`src/rtl/fetch_unit_pkg.sv`:
```
// fetch_pkg: shared types and constants for the instruction-fetch stage.
//   fetch_state_t  - FSM state encoding (IDLE, REQ, OUT)
//   PC_STEP        - sequential PC increment
//   PC_ALIGN_MASK  - clears bits [1:0] of any PC written into the stage
//   RESET_PC       - PC loaded on reset (word aligned)
//   align_pc()     - applies PC_ALIGN_MASK
package fetch_pkg;

    typedef enum logic [1:0] {
        IDLE = 2'd0,
        REQ  = 2'd1,
        OUT  = 2'd2
    } fetch_state_t;

    localparam logic [31:0] PC_STEP       = 32'd4;
    localparam logic [31:0] PC_ALIGN_MASK = 32'hFFFF_FFFC;
    localparam logic [31:0] RESET_PC      = 32'h0000_0000;

    function automatic logic [31:0] align_pc(input logic [31:0] pc);
        return pc & PC_ALIGN_MASK;
    endfunction

endpackage

```
`src/rtl/fetch_unit_if.sv`:
```
// fetch_unit_if: bus bundle between the fetch stage, instruction memory and
// decode. Signal names keep the fetch stage's point of view (_o driven by
// fetch, _i driven by memory/decode).
//   imem_req_o / imem_addr_o / imem_ack_i / imem_data_i : memory req/ack
//   inst_valid_o / inst_o / inst_pc_o / inst_ready_i     : decode valid/ready
//
// Handshakes:
//   memory : a request is pending while imem_req_o is high; imem_addr_o is
//            held stable until the cycle imem_ack_i is high, and that cycle
//            completes it (same-cycle ack is allowed). imem_data_i is only
//            looked at while imem_ack_i is high.
//   decode : a transfer happens on a rising edge where inst_valid_o and
//            inst_ready_i are both high. While inst_valid_o is high and no
//            transfer happens, inst_o and inst_pc_o do not change.
interface fetch_unit_if;
    logic        imem_req_o;
    logic [31:0] imem_addr_o;
    logic        imem_ack_i;
    logic [31:0] imem_data_i;
    logic        inst_valid_o;
    logic [31:0] inst_o;
    logic [31:0] inst_pc_o;
    logic        inst_ready_i;

    modport master (
        output imem_req_o, imem_addr_o,
        input  imem_ack_i, imem_data_i,
        output inst_valid_o, inst_o, inst_pc_o,
        input  inst_ready_i
    );

    modport slave (
        input  imem_req_o, imem_addr_o,
        output imem_ack_i, imem_data_i,
        input  inst_valid_o, inst_o, inst_pc_o,
        output inst_ready_i
    );
endinterface

```
`src/rtl/fetch_unit_buffer.sv`:
```
// fetch_buffer: the output register towards decode.
//   clk_i, rst_i        clock, asynchronous active-high reset
//   load_i              capture data_i/pc_i and raise valid
//   clear_i             drop valid (data/pc keep their last value)
//   data_i, pc_i        instruction word and its PC to capture
//   valid_o, inst_o,    registered contents
//   inst_pc_o
module fetch_buffer
    import fetch_pkg::*;
(
    input  logic        clk_i,
    input  logic        rst_i,
    input  logic        load_i,
    input  logic        clear_i,
    input  logic [31:0] data_i,
    input  logic [31:0] pc_i,
    output logic        valid_o,
    output logic [31:0] inst_o,
    output logic [31:0] inst_pc_o
);

    logic        valid_q, valid_d;
    logic [31:0] inst_q, inst_d;
    logic [31:0] inst_pc_q, inst_pc_d;

    always_comb begin
        valid_d   = valid_q;
        inst_d    = inst_q;
        inst_pc_d = inst_pc_q;
        // Load and clear are never requested together by the FSM; load wins.
        if (load_i) begin
            valid_d   = 1'b1;
            inst_d    = data_i;
            inst_pc_d = pc_i;
        end else if (clear_i) begin
            valid_d = 1'b0;
        end
    end

    always_ff @(posedge clk_i or posedge rst_i) begin
        if (rst_i) begin
            valid_q   <= 1'b0;
            inst_q    <= 32'd0;
            inst_pc_q <= 32'd0;
        end else begin
            valid_q   <= valid_d;
            inst_q    <= inst_d;
            inst_pc_q <= inst_pc_d;
        end
    end

    assign valid_o   = valid_q;
    assign inst_o    = inst_q;
    assign inst_pc_o = inst_pc_q;

endmodule

```
`src/rtl/fetch_unit.sv`:
```
// fetch_unit: instruction-fetch stage.
//   clk_i, rst_i   clock, asynchronous active-high reset
//   pc_i           selected PC from the PC multiplexer
//   redirect_i     multiplexer selects beq/jump this cycle; squash current fetch
//   next_pc_o      pc_q + 4 (combinational), feeds the multiplexer
//   bus            memory req/ack and decode valid/ready (fetch_unit_if.master)
//   state_o        current FSM state, for observation
//
// Flow: IDLE (only after reset) -> REQ (request pc_q until ack) -> OUT (hold
// the fetched word until decode takes it or a redirect drops it) -> REQ ...
// A redirect that arrives while a request is pending cannot cancel it, so the
// target is parked in tgt_q, kill_q marks the pending word as stale, and the
// ack that eventually arrives is thrown away.
module fetch_unit
    import fetch_pkg::*;
(
    input  logic         clk_i,
    input  logic         rst_i,
    input  logic [31:0]  pc_i,
    input  logic         redirect_i,
    output logic [31:0]  next_pc_o,
    fetch_unit_if.master bus,
    output fetch_state_t state_o
);

    fetch_state_t state_q, state_d;
    logic [31:0]  pc_q, pc_d;
    logic         kill_q, kill_d;
    logic [31:0]  tgt_q, tgt_d;
    logic         buf_load;
    logic         buf_clear;

    // State register.
    always_ff @(posedge clk_i or posedge rst_i) begin
        if (rst_i) begin
            state_q <= IDLE;
            pc_q    <= RESET_PC;
            kill_q  <= 1'b0;
            tgt_q   <= 32'd0;
        end else begin
            state_q <= state_d;
            pc_q    <= pc_d;
            kill_q  <= kill_d;
            tgt_q   <= tgt_d;
        end
    end

    // Next-state and PC logic.
    always_comb begin
        state_d = state_q;
        pc_d    = pc_q;
        kill_d  = kill_q;
        tgt_d   = tgt_q;
        case (state_q)
            IDLE: begin
                state_d = REQ;
                if (redirect_i) begin
                    pc_d = align_pc(pc_i);
                end
            end
            REQ: begin
                if (bus.imem_ack_i) begin
                    kill_d = 1'b0;
                    if (redirect_i) begin
                        // Redirect on the ack cycle: word is stale, go straight
                        // to the new target.
                        pc_d = align_pc(pc_i);
                    end else if (kill_q) begin
                        // Word belongs to a squashed path; resume at parked target.
                        pc_d = tgt_q;
                    end else begin
                        // Clean fetch; the multiplexer is presenting PC+4.
                        pc_d    = align_pc(pc_i);
                        state_d = OUT;
                    end
                end else if (redirect_i) begin
                    kill_d = 1'b1;
                    tgt_d  = align_pc(pc_i);
                end
            end
            OUT: begin
                if (redirect_i) begin
                    pc_d    = align_pc(pc_i);
                    state_d = REQ;
                end else if (bus.inst_ready_i) begin
                    state_d = REQ;
                end
            end
            default: begin
                state_d = IDLE;
            end
        endcase
    end

    // Outputs.
    always_comb begin
        bus.imem_req_o = (state_q == REQ);
        buf_load       = (state_q == REQ) && bus.imem_ack_i && !redirect_i && !kill_q;
        buf_clear      = (state_q == OUT) && (redirect_i || bus.inst_ready_i);
    end

    assign bus.imem_addr_o = pc_q;
    assign next_pc_o       = pc_q + PC_STEP;
    assign state_o         = state_q;

    fetch_buffer u_buffer (
        .clk_i     (clk_i),
        .rst_i     (rst_i),
        .load_i    (buf_load),
        .clear_i   (buf_clear),
        .data_i    (bus.imem_data_i),
        .pc_i      (pc_q),
        .valid_o   (bus.inst_valid_o),
        .inst_o    (bus.inst_o),
        .inst_pc_o (bus.inst_pc_o)
    );

endmodule
```
`src/flat_wrapper.sv`:
```
// flat-port wrapper written by rule: the top's interface ports become plain ports
module fetch_unit_flat import fetch_pkg::*;
  (clk_i, rst_i, pc_i, redirect_i, next_pc_o, state_o, bus_imem_req_o, bus_imem_addr_o, bus_imem_ack_i, bus_imem_data_i, bus_inst_valid_o, bus_inst_o, bus_inst_pc_o, bus_inst_ready_i);
  fetch_unit_if bus_i ();
  input  logic clk_i;
  input  logic rst_i;
  input  logic [31:0] pc_i;
  input  logic redirect_i;
  output logic [31:0] next_pc_o;
  output fetch_state_t state_o;
  output wire logic [$bits(bus_i.imem_req_o)-1:0] bus_imem_req_o;
  output wire logic [$bits(bus_i.imem_addr_o)-1:0] bus_imem_addr_o;
  input wire logic [$bits(bus_i.imem_ack_i)-1:0] bus_imem_ack_i;
  input wire logic [$bits(bus_i.imem_data_i)-1:0] bus_imem_data_i;
  output wire logic [$bits(bus_i.inst_valid_o)-1:0] bus_inst_valid_o;
  output wire logic [$bits(bus_i.inst_o)-1:0] bus_inst_o;
  output wire logic [$bits(bus_i.inst_pc_o)-1:0] bus_inst_pc_o;
  input wire logic [$bits(bus_i.inst_ready_i)-1:0] bus_inst_ready_i;
  assign bus_imem_req_o = bus_i.imem_req_o;
  assign bus_imem_addr_o = bus_i.imem_addr_o;
  assign bus_i.imem_ack_i = bus_imem_ack_i;
  assign bus_i.imem_data_i = bus_imem_data_i;
  assign bus_inst_valid_o = bus_i.inst_valid_o;
  assign bus_inst_o = bus_i.inst_o;
  assign bus_inst_pc_o = bus_i.inst_pc_o;
  assign bus_i.inst_ready_i = bus_inst_ready_i;
  fetch_unit u_core (.clk_i(clk_i), .rst_i(rst_i), .pc_i(pc_i), .redirect_i(redirect_i), .next_pc_o(next_pc_o), .bus(bus_i), .state_o(state_o));
endmodule
```
`config.mk`:
```
export PLATFORM = ihp-sg13g2
export DESIGN_NAME = fetch_unit_flat
export DESIGN_NICKNAME = d
export VERILOG_FILES = /design/src/rtl/fetch_unit_pkg.sv /design/src/rtl/fetch_unit_if.sv /design/src/rtl/fetch_unit_buffer.sv /design/src/rtl/fetch_unit.sv /design/src/flat_wrapper.sv
export SDC_FILE = /design/constraint.sdc
export NUM_CORES = 1
export LEC_CHECK = 0
export BUFFER_PORTS_ARGS = -buffer_cell sg13g2_buf_2
export CAP_MARGIN = 20
export CORE_ASPECT_RATIO = 1.75
export CORE_MARGIN = 24
export CORE_UTILIZATION = 50
export CTS_BUF_LIST = sg13g2_buf_4
export CTS_CLUSTER_DIAMETER = 150
export DETAILED_ROUTE_END_ITERATION = 6
export PLACE_DENSITY = 0.85
export SETUP_SLACK_MARGIN = 0.02
export SYNTH_ARGS = -nofsm -noshare
export SYNTH_HDL_FRONTEND = slang
export SYNTH_SLANG_ARGS = --single-unit
```
`constraint.sdc`:
```
create_clock -name clk_i -period 2.9 [get_ports clk_i]
set_clock_uncertainty 0.2 [all_clocks]
set_input_delay 0.145 -clock clk_i [delete_from_list [all_inputs] [get_ports clk_i]]
set_output_delay 0.145 -clock clk_i [all_outputs]
set_load 0.05 [all_outputs]
```
`ihp-sg13g2_excerpts/config.mk`:
```
# Excerpt of ihp-sg13g2/config.mk
# The design's config.mk overrides what is set with ?=.
export DONT_USE_CELLS += \
sg13g2_lgcp_1 \
sg13g2_sighold \
sg13g2_slgcp_1 \
sg13g2_dfrbp_2
export IO_PLACER_V ?= Metal2
export IO_PLACER_H ?= Metal3
export CORE_MARGIN ?= 17.5
export PLACE_DENSITY ?= 0.65
export MIN_ROUTING_LAYER    ?= Metal2
export MAX_ROUTING_LAYER    ?= Metal5
```
`ihp-sg13g2_excerpts/tech.lef`:
```
# Excerpt of ihp-sg13g2/lef/sg13g2_tech.lef
LAYER Metal2
  TYPE ROUTING ;
  DIRECTION VERTICAL ;
  PITCH 0.48 ;
  WIDTH 0.20 ;
END Metal2
LAYER Metal3
  TYPE ROUTING ;
  DIRECTION HORIZONTAL ;
  PITCH 0.42 ;
  WIDTH 0.20 ;
END Metal3
LAYER Metal4
  TYPE ROUTING ;
  DIRECTION VERTICAL ;
  PITCH 0.48 ;
  WIDTH 0.20 ;
END Metal4
LAYER Metal5
  TYPE ROUTING ;
  DIRECTION HORIZONTAL ;
  PITCH 0.42 ;
  WIDTH 0.20 ;
END Metal5
# Excerpt of ihp-sg13g2/lef/sg13g2_stdcell.lef
SITE CoreSite
  CLASS CORE ;
  SIZE 0.48 BY 3.78 ;
END CoreSite
```
`ihp-sg13g2_excerpts/setRC.tcl`:
```
# Excerpt of ihp-sg13g2/setRC.tcl
# Resistance in kohm and capacitance in pF, per um of wire. Final timing uses extracted values instead.
set_layer_rc -layer Metal2 -resistance 2.53519E-03 -capacitance 1.69121E-04
set_layer_rc -layer Metal3 -resistance 1.54329E-03 -capacitance 1.82832E-04
set_layer_rc -layer Metal4 -resistance 6.31424E-04 -capacitance 1.66454E-04
set_layer_rc -layer Metal5 -resistance 6.84051E-04 -capacitance 8.57431E-05
set_wire_rc -signal -resistance 2.07259E-03 -capacitance 1.73072E-04
set_wire_rc -clock -resistance 2.48603E-03 -capacitance 1.44812E-04
```
`ihp-sg13g2_excerpts/cells.lib`:
```
/* Excerpt of the cell library that the flow read, with its values unchanged. It holds, for a
   selection of cell families, the type with the most instances after synthesis of run 1. Some cells
   of the worst setup path after layout of run 1 are included. Some of that path's arcs have their
   delay table, with only the index points near the path's slews and loads. Everything else is left
   out. */
/* ihp-sg13g2/lib/sg13g2_stdcell_typ_1p20V_25C.lib */
library (sg13g2_stdcell_typ_1p20V_25C) {
  delay_model : table_lookup;
  capacitive_load_unit (1,pf);
  leakage_power_unit : "1pW";
  time_unit : "1ns";
  voltage_unit : "1V";
  nom_temperature : 25;
  nom_voltage : 1.2;
  operating_conditions (sg13g2_stdcell_typ_1p20V_25C) {
    process : 1;
    temperature : 25;
    voltage : 1.2;
  }
  lu_table_template (TIMING_DELAY_7x7ds1) {
    variable_1 : input_net_transition;
    variable_2 : total_output_net_capacitance;
  }
  cell (sg13g2_buf_1) {
    area : 7.2576;
    pin (X) {
      direction : "output";
      function : "A";
      max_capacitance : 0.3;
      timing () {
        related_pin : "A";
        timing_sense : positive_unate;
        timing_type : combinational;
        cell_rise (TIMING_DELAY_7x7ds1) {
          index_1 ("0.3294, 0.6408");
          index_2 ("0.001, 0.0234, 0.039");
          values ( \
            "0.132908, 0.202704, 0.246186", \
            "0.172056, 0.249008, 0.292117" \
          );
        }
      }
    }
    pin (A) {
      direction : "input";
      capacitance : 0.00226339;
    }
  }
  cell (sg13g2_buf_2) {
    area : 9.072;
    cell_leakage_power : 181.545;
    pin (X) {
      direction : "output";
      function : "A";
      max_capacitance : 0.6;
      timing () {
        related_pin : "A";
        timing_sense : positive_unate;
        timing_type : combinational;
        cell_rise (TIMING_DELAY_7x7ds1) {
          index_1 ("0.0186, 0.0966");
          index_2 ("0.001, 0.0468, 0.078");
          values ( \
            "0.0560683, 0.126202, 0.169967", \
            "0.0935084, 0.164723, 0.20844" \
          );
        }
      }
    }
    pin (A) {
      direction : "input";
      capacitance : 0.00261926;
    }
  }
  cell (sg13g2_dfrbpq_1) {
    area : 48.9888;
    cell_leakage_power : 510.516;
    pin (Q) {
      direction : "output";
      function : "IQ";
      max_capacitance : 0.3;
      timing () {
        related_pin : "CLK";
        timing_sense : non_unate;
        timing_type : rising_edge;
        cell_rise (TIMING_DELAY_7x7ds1) {
          index_1 ("0.0186, 0.0966, 0.174");
          index_2 ("0.0234, 0.039, 0.0648");
          values ( \
            "0.221556, 0.264872, 0.336742", \
            "0.259702, 0.303134, 0.374646", \
            "0.28525, 0.328671, 0.400172" \
          );
        }
      }
    }
    pin (CLK) {
      direction : "input";
      capacitance : 0.00276968;
    }
    pin (D) {
      direction : "input";
      capacitance : 0.00141962;
    }
    pin (RESET_B) {
      direction : "input";
      capacitance : 0.00508666;
    }
    ff (IQ,IQN) {
      clear : "RESET_B'";
      clocked_on : "CLK";
      next_state : "D";
    }
  }
  cell (sg13g2_mux2_1) {
    area : 18.144;
    cell_leakage_power : 246.339;
    pin (X) {
      direction : "output";
      function : "(!S*A0)+(S*A1)";
      max_capacitance : 0.3;
    }
    pin (A0) {
      direction : "input";
      capacitance : 0.00278055;
    }
    pin (A1) {
      direction : "input";
      capacitance : 0.00288461;
    }
    pin (S) {
      direction : "input";
      capacitance : 0.00505031;
    }
  }
  cell (sg13g2_nand4_1) {
    area : 10.8864;
    cell_leakage_power : 91.5718;
    pin (Y) {
      direction : "output";
      function : "!(A*B*C*D)";
      max_capacitance : 0.3;
      timing () {
        related_pin : "B";
        timing_sense : negative_unate;
        timing_type : combinational;
        cell_fall (TIMING_DELAY_7x7ds1) {
          index_1 ("0.0186, 0.0966, 0.174");
          index_2 ("0.001, 0.0234, 0.039, 0.0648");
          values ( \
            "0.0712232, 0.249198, 0.371532, 0.573904", \
            "0.0971045, 0.281225, 0.404159, 0.607289", \
            "0.115536, 0.311595, 0.435433, 0.638403" \
          );
        }
      }
      timing () {
        related_pin : "C";
        timing_sense : negative_unate;
        timing_type : combinational;
        cell_fall (TIMING_DELAY_7x7ds1) {
          index_1 ("0.0966, 0.174");
          index_2 ("0.001, 0.0234, 0.039");
          values ( \
            "0.10484, 0.287102, 0.410026", \
            "0.122763, 0.31317, 0.436788" \
          );
        }
      }
    }
    pin (A) {
      direction : "input";
      capacitance : 0.00287103;
    }
    pin (B) {
      direction : "input";
      capacitance : 0.00301034;
    }
    pin (C) {
      direction : "input";
      capacitance : 0.00302907;
    }
    pin (D) {
      direction : "input";
      capacitance : 0.00299934;
    }
  }
  cell (sg13g2_nor3_1) {
    area : 9.072;
    pin (Y) {
      direction : "output";
      function : "!(A+B+C)";
      max_capacitance : 0.3;
      timing () {
        related_pin : "B";
        timing_sense : negative_unate;
        timing_type : combinational;
        cell_rise (TIMING_DELAY_7x7ds1) {
          index_1 ("0.174, 0.3294, 0.6408");
          index_2 ("0.001, 0.0234, 0.039");
          values ( \
            "0.112423, 0.325133, 0.462346", \
            "0.133441, 0.375226, 0.51581", \
            "0.161297, 0.45986, 0.614888" \
          );
        }
      }
    }
    pin (A) {
      direction : "input";
      capacitance : 0.00301098;
    }
    pin (B) {
      direction : "input";
      capacitance : 0.00302226;
    }
    pin (C) {
      direction : "input";
      capacitance : 0.00289876;
    }
  }
  cell (sg13g2_xnor2_1) {
    area : 14.5152;
    cell_leakage_power : 194.767;
    pin (Y) {
      direction : "output";
      function : "!(A^B)";
      max_capacitance : 0.3;
      timing () {
        related_pin : "B";
        timing_sense : non_unate;
        timing_type : combinational;
        cell_rise (TIMING_DELAY_7x7ds1) {
          index_1 ("0.0186, 0.0966, 0.174");
          index_2 ("0.001, 0.0234, 0.039");
          values ( \
            "0.04714, 0.18021, 0.270233", \
            "0.0754391, 0.216223, 0.306536", \
            "0.0931871, 0.250497, 0.341779" \
          );
        }
      }
    }
    pin (A) {
      direction : "input";
      capacitance : 0.00562179;
    }
    pin (B) {
      direction : "input";
      capacitance : 0.00508831;
    }
  }
}
```
The excerpt's cells in the synthesized netlist of run 1
{ "synth_cell_usage": {"columns": ["cell", "n", "total_area_um2"], "rows": [
  ["mux2_1", 150, 2721.6],
  ["dfrbpq_1", 126, 6172.6],
  ["xnor2_1", 26, 377.4],
  ["buf_2", 22, 199.6],
  ["nand4_1", 14, 152.4],
  ["buf_1", 10, 72.6],
  ["nor3_1", 2, 18.1],
  ["other types (20)", 63, 676.7],
  ["all cells", 413, 10391.0]
]} }

Worst setup path after layout of run 1, arc by arc
With extracted wires. A load is pins plus wire; the timer also models wire resistance, so a delay can differ from the table's value at that load.
{ "layout_launch": {"kind": "register to output", "launch_clk_at_ns": 0.3702} }
{ "layout_arcs": {"columns": ["cell", "pins", "edge_in_out", "wire_delay_in_ns", "input_transition_ns", "load_cap_pF", "cell_delay_ns"], "rows": [
  ["dfrbpq_1", "CLK -> Q", "rise -> rise", 0.0000, 0.0348, 0.0373, 0.2675],
  ["nand4_1", "B -> Y", "rise -> fall", 0.0011, 0.1565, 0.0334, 0.3838],
  ["nor3_1", "B -> Y", "fall -> rise", 0.0011, 0.3887, 0.0253, 0.4085],
  ["buf_1", "A -> X", "rise -> rise", 0.0002, 0.3664, 0.0288, 0.2231],
  ["nand4_1", "C -> Y", "rise -> fall", 0.0001, 0.1251, 0.0105, 0.1901],
  ["xnor2_1", "B -> Y", "fall -> rise", 0.0002, 0.1631, 0.0053, 0.1206],
  ["buf_2", "A -> X", "rise -> rise", 0.0001, 0.0941, 0.0578, 0.1779]
]} }
{ "layout_path_end": {"t_arrival_ns": 2.1460, "required_ns": 2.5550, "setup_slack_ns": 0.4090} }

==> results_dict.tcl, run 1 <==
set metrics [dict create \
    clk_pin_slew_ns 0.04 \
    tapCellCount 0 \
    status "finished, violations left" \
    hold_viol 0 \
    ant_nets 0 \
    stdcell_count 741 \
    clock_latency_ns 0.37 \
    chipHeight_um 239 \
    yosysUniqueCellTypes 27 \
    post-route-period-util 0.859 \
    nets 810 \
    hpwl_um 19000 \
    finalCriticalPeriod_ns 2.49 \
    total_power_mw 8.37 \
    grt_first_pass_wirelength_um 37100 \
    worstPathMaxFanout 7 \
    track_usage 0.0901 \
    drive_gt1_frac 0.341 \
    cts_tree "built" \
    avgSynthCellArea_sq_um 25.2 \
    ys_warn_count 1 \
    io_buffers 192 \
    pin_count 201 \
    violations "max-fanout violations" \
    die_w_um 157 \
    crit_path_end_kind "primary output" \
    dieArea_sq_um 37500 \
    syn-cell-area_sq_um 10400 \
    drtPass1Iterations 4 \
    initial_core_util 0.515 \
    synth_seq_cells 126 \
    cts_sinks 126 \
    route.detailed.drc 0 \
    netlist_instances 413 \
    overflow 0 \
    yosys_most_used_dff "dfrbpq_1" \
    crit_arrival_ns 2.15 \
    r2r_end "u_core.u_buffer.inst_o[13]$_DFFE_PP0P_" \
    wire_per_inst_um 34.3 \
    core_sq_um 20200 \
    fillers 845 \
    timing.fmax_ghz 0.401 \
    routed_wl_um 25400 \
    gp_congestion 0.576 \
    p_leak_nw 513 \
    yosysSeqAreaShare 0.594 \
    cts.htree.levels 5 \
    tightest_slew_ns 0.490 \
    via_per_inst 6.06 \
    crit_required_ns 2.56 \
    area_delta_synth_final_pct 34.7 \
    endpoint "next_pc_o[18]" \
    drv_fanout 1 \
    start_kind "register" \
    finalMaxSlewViolations 0 \
    final_core_util 0.693 \
    drv_cap 0 \
    maxSlewHeadroom 0.805 \
    grt_max_degree 17 \
    rsz0062_at_grt "no" \
    finalSetupViolCount 0 \
    crit_type "register to primary output" \
    powerDensity_nw_per_um2 598 \
    multiInputGateArea_sq_um 3800 \
    seq_area_sq_um 6170 \
    diodes 0 \
    setup_tns_ns 0 \
    drtIter0Drc 322 \
    clock_path_buffers 3 \
    cts_root_buf "buf_4" \
    antenna_found_initial 0 \
    reg2reg_from "u_core.state_o[0]$_DFFE_PP0P_" \
    grt_pass1_vias 4755 \
    vias 4493 \
    rows 49 \
    r2r_cells 6 \
    dp.cells 622 \
    numCtsBuffers 49 \
    cp-startpoint "u_core.bus.imem_addr_o[3]$_DFFE_PP0P_" \
    r2r_slack_ns 0.95 \
    min_path_type "input pin to register" \
    ir_worst_vdd_v 0.00708 \
]
==> cell families (layout without fill, tap and decap cells) <==
kind of cell / after synthesis / in the layout / synth area share
XOR/XNOR: 29 / 29 / 0.0405
flip-flops: 126 / 126 / 0.594
other: 1 / 6 / 0.000698
buffers and inverters: 44 / 367 / 0.0395
multiplexers: 152 / 152 / 0.266
AND/OR/NAND/NOR: 55 / 55 / 0.0533
AO/OA/AOI/OAI: 6 / 6 / 0.00628
==> power by group <==
group	switching, mW	internal [mW]	total, mW
sequential	0.439	3.46	3.90
combinational	2.18	1.21	3.39
clock	0.456	0.616	1.07
total	3.08	5.29	8.37
==> metrics by stage <==
step / cell area, sq um / hold WS [ns] / worst slack (ns)
5_1_grt: 14000 / 0.0254 / 0.243
3_5_place_dp: 12200 / 0.102 / 0.839
3_3_place_gp: 12200 / 0.0900 / 0.905
2_1_floorplan: 10400 / 0.0241 / 0.192
6_report: 14000 / 0.0367 / 0.409
4_1_cts: 14000 / 0.0173 / 0.414
==> per-layer routing <==
layer   wire length [um]  part of all wire  track usage  vias up
Metal1                 -                 -            -     2204
Metal2             13700              0.54        0.232     2177
Metal3             10900              0.43        0.134      110
Metal4               819             0.032      0.00426        2
Metal5                 3           0.00012            0        -
==> state kept, by name, summed over array words and instances (netlist names) <==
signal                     count
u_core.u_buffer.inst_pc_o     30
u_core.u_buffer.valid_o        1
u_core.kill_q                  1
u_core.bus.imem_addr_o        30
u_core.tgt_q                  30
u_core.state_o                 2
u_core.u_buffer.inst_o        32
==> cell usage after synthesis (all sizes together) (3+ instances only) <==
cell type | count | area (sq um)
mux2 | 152 | 2760
and4 | 3 | 43.5
inv | 8 | 43.5
and2 | 6 | 54.4
buf | 36 | 367
nand3 | 10 | 90.7
nor2 | 4 | 29.0
nand4 | 14 | 152
xor2 | 3 | 43.5
xnor2 | 26 | 377
nand2 | 9 | 65.3
dfrbpq | 126 | 6170
nor3 | 3 | 34.5
==> placed cells by master, fill, tap and decap left out <==
cell | Yosys | layout
nor4_1 | 1 | 1
inv_1 | 8 | 10
mux2_1 | 150 | 150
buf_1 | 10 | 42
xor2_1 | 3 | 3
buf_4 | 0 | 49
nand2b_1 | 1 | 1
mux2_2 | 2 | 2
and4_1 | 3 | 3
nand4_1 | 14 | 14
nor3_1 | 2 | 2
nor3_2 | 1 | 1
or3_2 | 1 | 1
nor2b_2 | 1 | 1
nor2_1 | 4 | 4
a21o_1 | 2 | 2
dfrbpq_1 | 126 | 126
o21ai_1 | 2 | 2
or4_1 | 1 | 1
xnor2_1 | 26 | 26
buf_2 | 22 | 198
tielo | 1 | 6
nand3_1 | 10 | 10
nand2_1 | 9 | 9
and2_1 | 6 | 6
a22oi_1 | 2 | 2
dlygate4sd3_1 | 0 | 68
nor4_2 | 1 | 1
==> what timing repair did <==
item / 4_1_cts / 5_1_grt
hold endpoints to repair: 98 / 0
resized for setup: 0 / 0
hold buffers: 68 / 0
setup buffers: 0 / 0
==> worst min path at each step <==
stage                                              from                             endpoint  depth (start not counted)
detailed placement  u_core.u_buffer.valid_o$_DFFE_PP0P_  u_core.u_buffer.valid_o$_DFFE_PP0P_                          1
global route                                 redirect_i         u_core.tgt_q[27]$_DFFE_PP0P_                          4
CTS                                          redirect_i         u_core.tgt_q[29]$_DFFE_PP0P_                          4
floorplan                                bus_imem_ack_i            u_core.kill_q$_DFFE_PP0P_                          1
finish                                       redirect_i         u_core.tgt_q[29]$_DFFE_PP0P_                          4
global placement          u_core.state_o[1]$_DFFE_PP0P_        u_core.state_o[0]$_DFFE_PP0P_                          1
==> worst max-delay path, stage by stage (launching register included) <==
cell      delay [ns]
dfrbpq_1        0.27
nand4_1         0.38
nor3_1          0.41
buf_1           0.22
nand4_1         0.19
xnor2_1         0.12
buf_2           0.18
==> layout make-up <==
cell class              count  share of cell area
flip-flops and latches    126               0.441
multi-input cells         242               0.272
repair buffers            308               0.229
clock buffers              49              0.0508
inverters                   8             0.00311
tie cells                   6             0.00311
clock inverters             2            0.000778
Power figures use the tool's default switching activity.
==> run 2: changes to the inputs <==
- RECOVER_POWER: unset -> 100
==> run 2 against run 1 <==
Compared with the run above: the flow still finishes with violations (max-fanout violations); non-clock buffer count stayed put; hold slack better by 0.00076 ns; via count down 0.69%; cell count unchanged; register-to-register slack lost 0.22 ns.
==> results_dict.tcl, run 2 (synthesis gave the netlist of run 1 again) <==
set metrics [dict create \
    ant_nets 0 \
    rows 49 \
    place_area_sq_um 12200 \
    cts.htree.levels 5 \
    final_core_util 0.681 \
    powerDensity_nw_per_um2 593 \
    clock_latency_ns 0.37 \
    clock_path_buffers 3 \
    largest_register_ffs 32 \
    antenna_found_initial 0 \
    metal3WireLength_um 10800 \
    hold_viol 0 \
    area_delta_synth_final_pct 32.3 \
    timing.fmax_ghz 0.390 \
    vias 4462 \
    gp_congestion 0.576 \
    wl_metal4_um 694 \
    drv_fanout 1 \
    post-route-period-util 0.885 \
    grt_pass1_vias 4755 \
    initial_core_util 0.515 \
    layout_common_cells "buf_1, mux2_1, dfrbpq_1" \
    drv_cap 0 \
    drive_gt1_frac 0.162 \
    overflow 0 \
    chipHeight_um 239 \
    crit_required_ns 2.56 \
    track_usage 0.0901 \
    setup_tns_ns 0 \
    dp.cells 622 \
    cts_root_buf "buf_4" \
    finalMaxSlewViolations 0 \
    cts_tree "built" \
    switching_share 0.376 \
    core_sq_um 20200 \
    cts_resized 0 \
    tapCellCount 0 \
    grt_first_pass_wirelength_um 37100 \
    tightest_slew_ns 0.490 \
    cts_sinks 126 \
    ir_worst_vdd_v 0.00590 \
    routed_wl_um 25300 \
    switchingPower_mw 3.06 \
    via_per_inst 6.02 \
    p_seq_frac 0.477 \
    finalCriticalPeriod_ns 2.57 \
    violations "max-fanout violations" \
    hpwl_um 19000 \
    hold_ws_ns 0.0375 \
    start_kind "register" \
    pwr-share-comb 0.391 \
    status "finished, violations left" \
    grt_max_degree 17 \
    diodes 0 \
    crit_type "register to primary output" \
    wl_metal2_um 13800 \
    dieArea_sq_um 37500 \
    nets 810 \
    worstPathMaxFanout 7 \
    stdcell_count 741 \
    crit_path_end_kind "primary output" \
    clk_pin_slew_ns 0.04 \
    route.detailed.drc 0 \
    min_path_type "input pin to register" \
    numCtsBuffers 49 \
    p_leak_nw 511 \
    pin_count 201 \
    wire_per_inst_um 34.1 \
    io_buffers 192 \
    p_clk_frac 0.131 \
    finalSetupViolCount 0 \
    drtIter0Drc 298 \
    maxSlewHeadroom 0.805 \
    crit_arrival_ns 2.22 \
    drtPass1Iterations 4 \
    final_common_cell "buf_1" \
    finalInstanceArea_sq_um 13800 \
    die_w_um 157 \
    rsz0062_at_grt "no" \
    p_int_mw 5.09 \
]
run 2: cell count changes in the layout (fill, tap and decap cells not counted):
cell,change
buf_1,+132
nor2b_2,-1
buf_2,-132
nor2b_1,+1
run 2: metal layers:
metal   track usage  up-vias  part of all wire
Metal1            -     2203                 -
Metal4      0.00426        0             0.027
Metal5            0        -                 0
Metal3        0.134       82              0.43
Metal2        0.232     2177              0.54
run 2: final timing paths:
kind	from	to	slack, ns	cells past startpoint
worst max-delay path	u_core.bus.imem_addr_o[3]$_DFFE_PP0P_	next_pc_o[18]	0.33	6
worst min-delay path	redirect_i	u_core.tgt_q[29]$_DFFE_PP0P_	0.04	4
worst max register to register	u_core.state_o[0]$_DFFE_PP0P_	u_core.u_buffer.inst_o[13]$_DFFE_PP0P_	0.73	6
worst min register to register	u_core.u_buffer.valid_o$_DFFE_PP0P_	u_core.u_buffer.valid_o$_DFFE_PP0P_	0.11	1
max in group asynchronous	rst_i	u_core.u_buffer.inst_o[13]$_DFFE_PP0P_	1.17	7
min in group asynchronous	rst_i	u_core.u_buffer.valid_o$_DFFE_PP0P_	0.32	3
run 2: timing repair:
action	in CTS	in global routing
hold buffers	68	0
endpoints found under the hold margin	98	0
setup buffers	0	0
run 2: area by class of cell:
| type | count | area [sq um] |
|---|---|---|
| Clock buffer | 49 | 711 |
| Clock inverter | 2 | 10.9 |
| Fill cell | 911 | 6430 |
| Inverter | 8 | 43.5 |
| Multi-Input combinational cell | 242 | 3800 |
| Sequential cell | 126 | 6170 |
| Tie cell | 6 | 43.5 |
| Timing Repair Buffer | 308 | 2970 |
run 2: power by group through the flow:
| stage | registers, mW | clock network (mW) | logic [mW] |
|---|---|---|---|
| finish | 3.89 | 1.07 | 3.19 |
| global route | 3.97 | 1.16 | 3.36 |
| CTS | 3.90 | 1.08 | 3.41 |
| detailed placement | 3.92 | 0 | 3.33 |
| global placement | 3.88 | 0 | 3.29 |
| floorplan | 4.84 | 0 | 1.41 |
run 2: through the flow:
stage	total power, mW	setup slack, ns
3_3_place_gp	7.17	0.905
5_1_grt	8.49	0.185
2_1_floorplan	6.26	0.192
6_report	8.16	0.334
3_5_place_dp	7.25	0.839
4_1_cts	8.38	0.414
run 2: worst max-delay path, cell delays in order, from the launching register on:
cell and delay (ns):
dfrbpq_1 0.27, nand4_1 0.39, nor3_1 0.41, buf_1 0.22
nand4_1 0.19, xnor2_1 0.12, buf_1 0.24
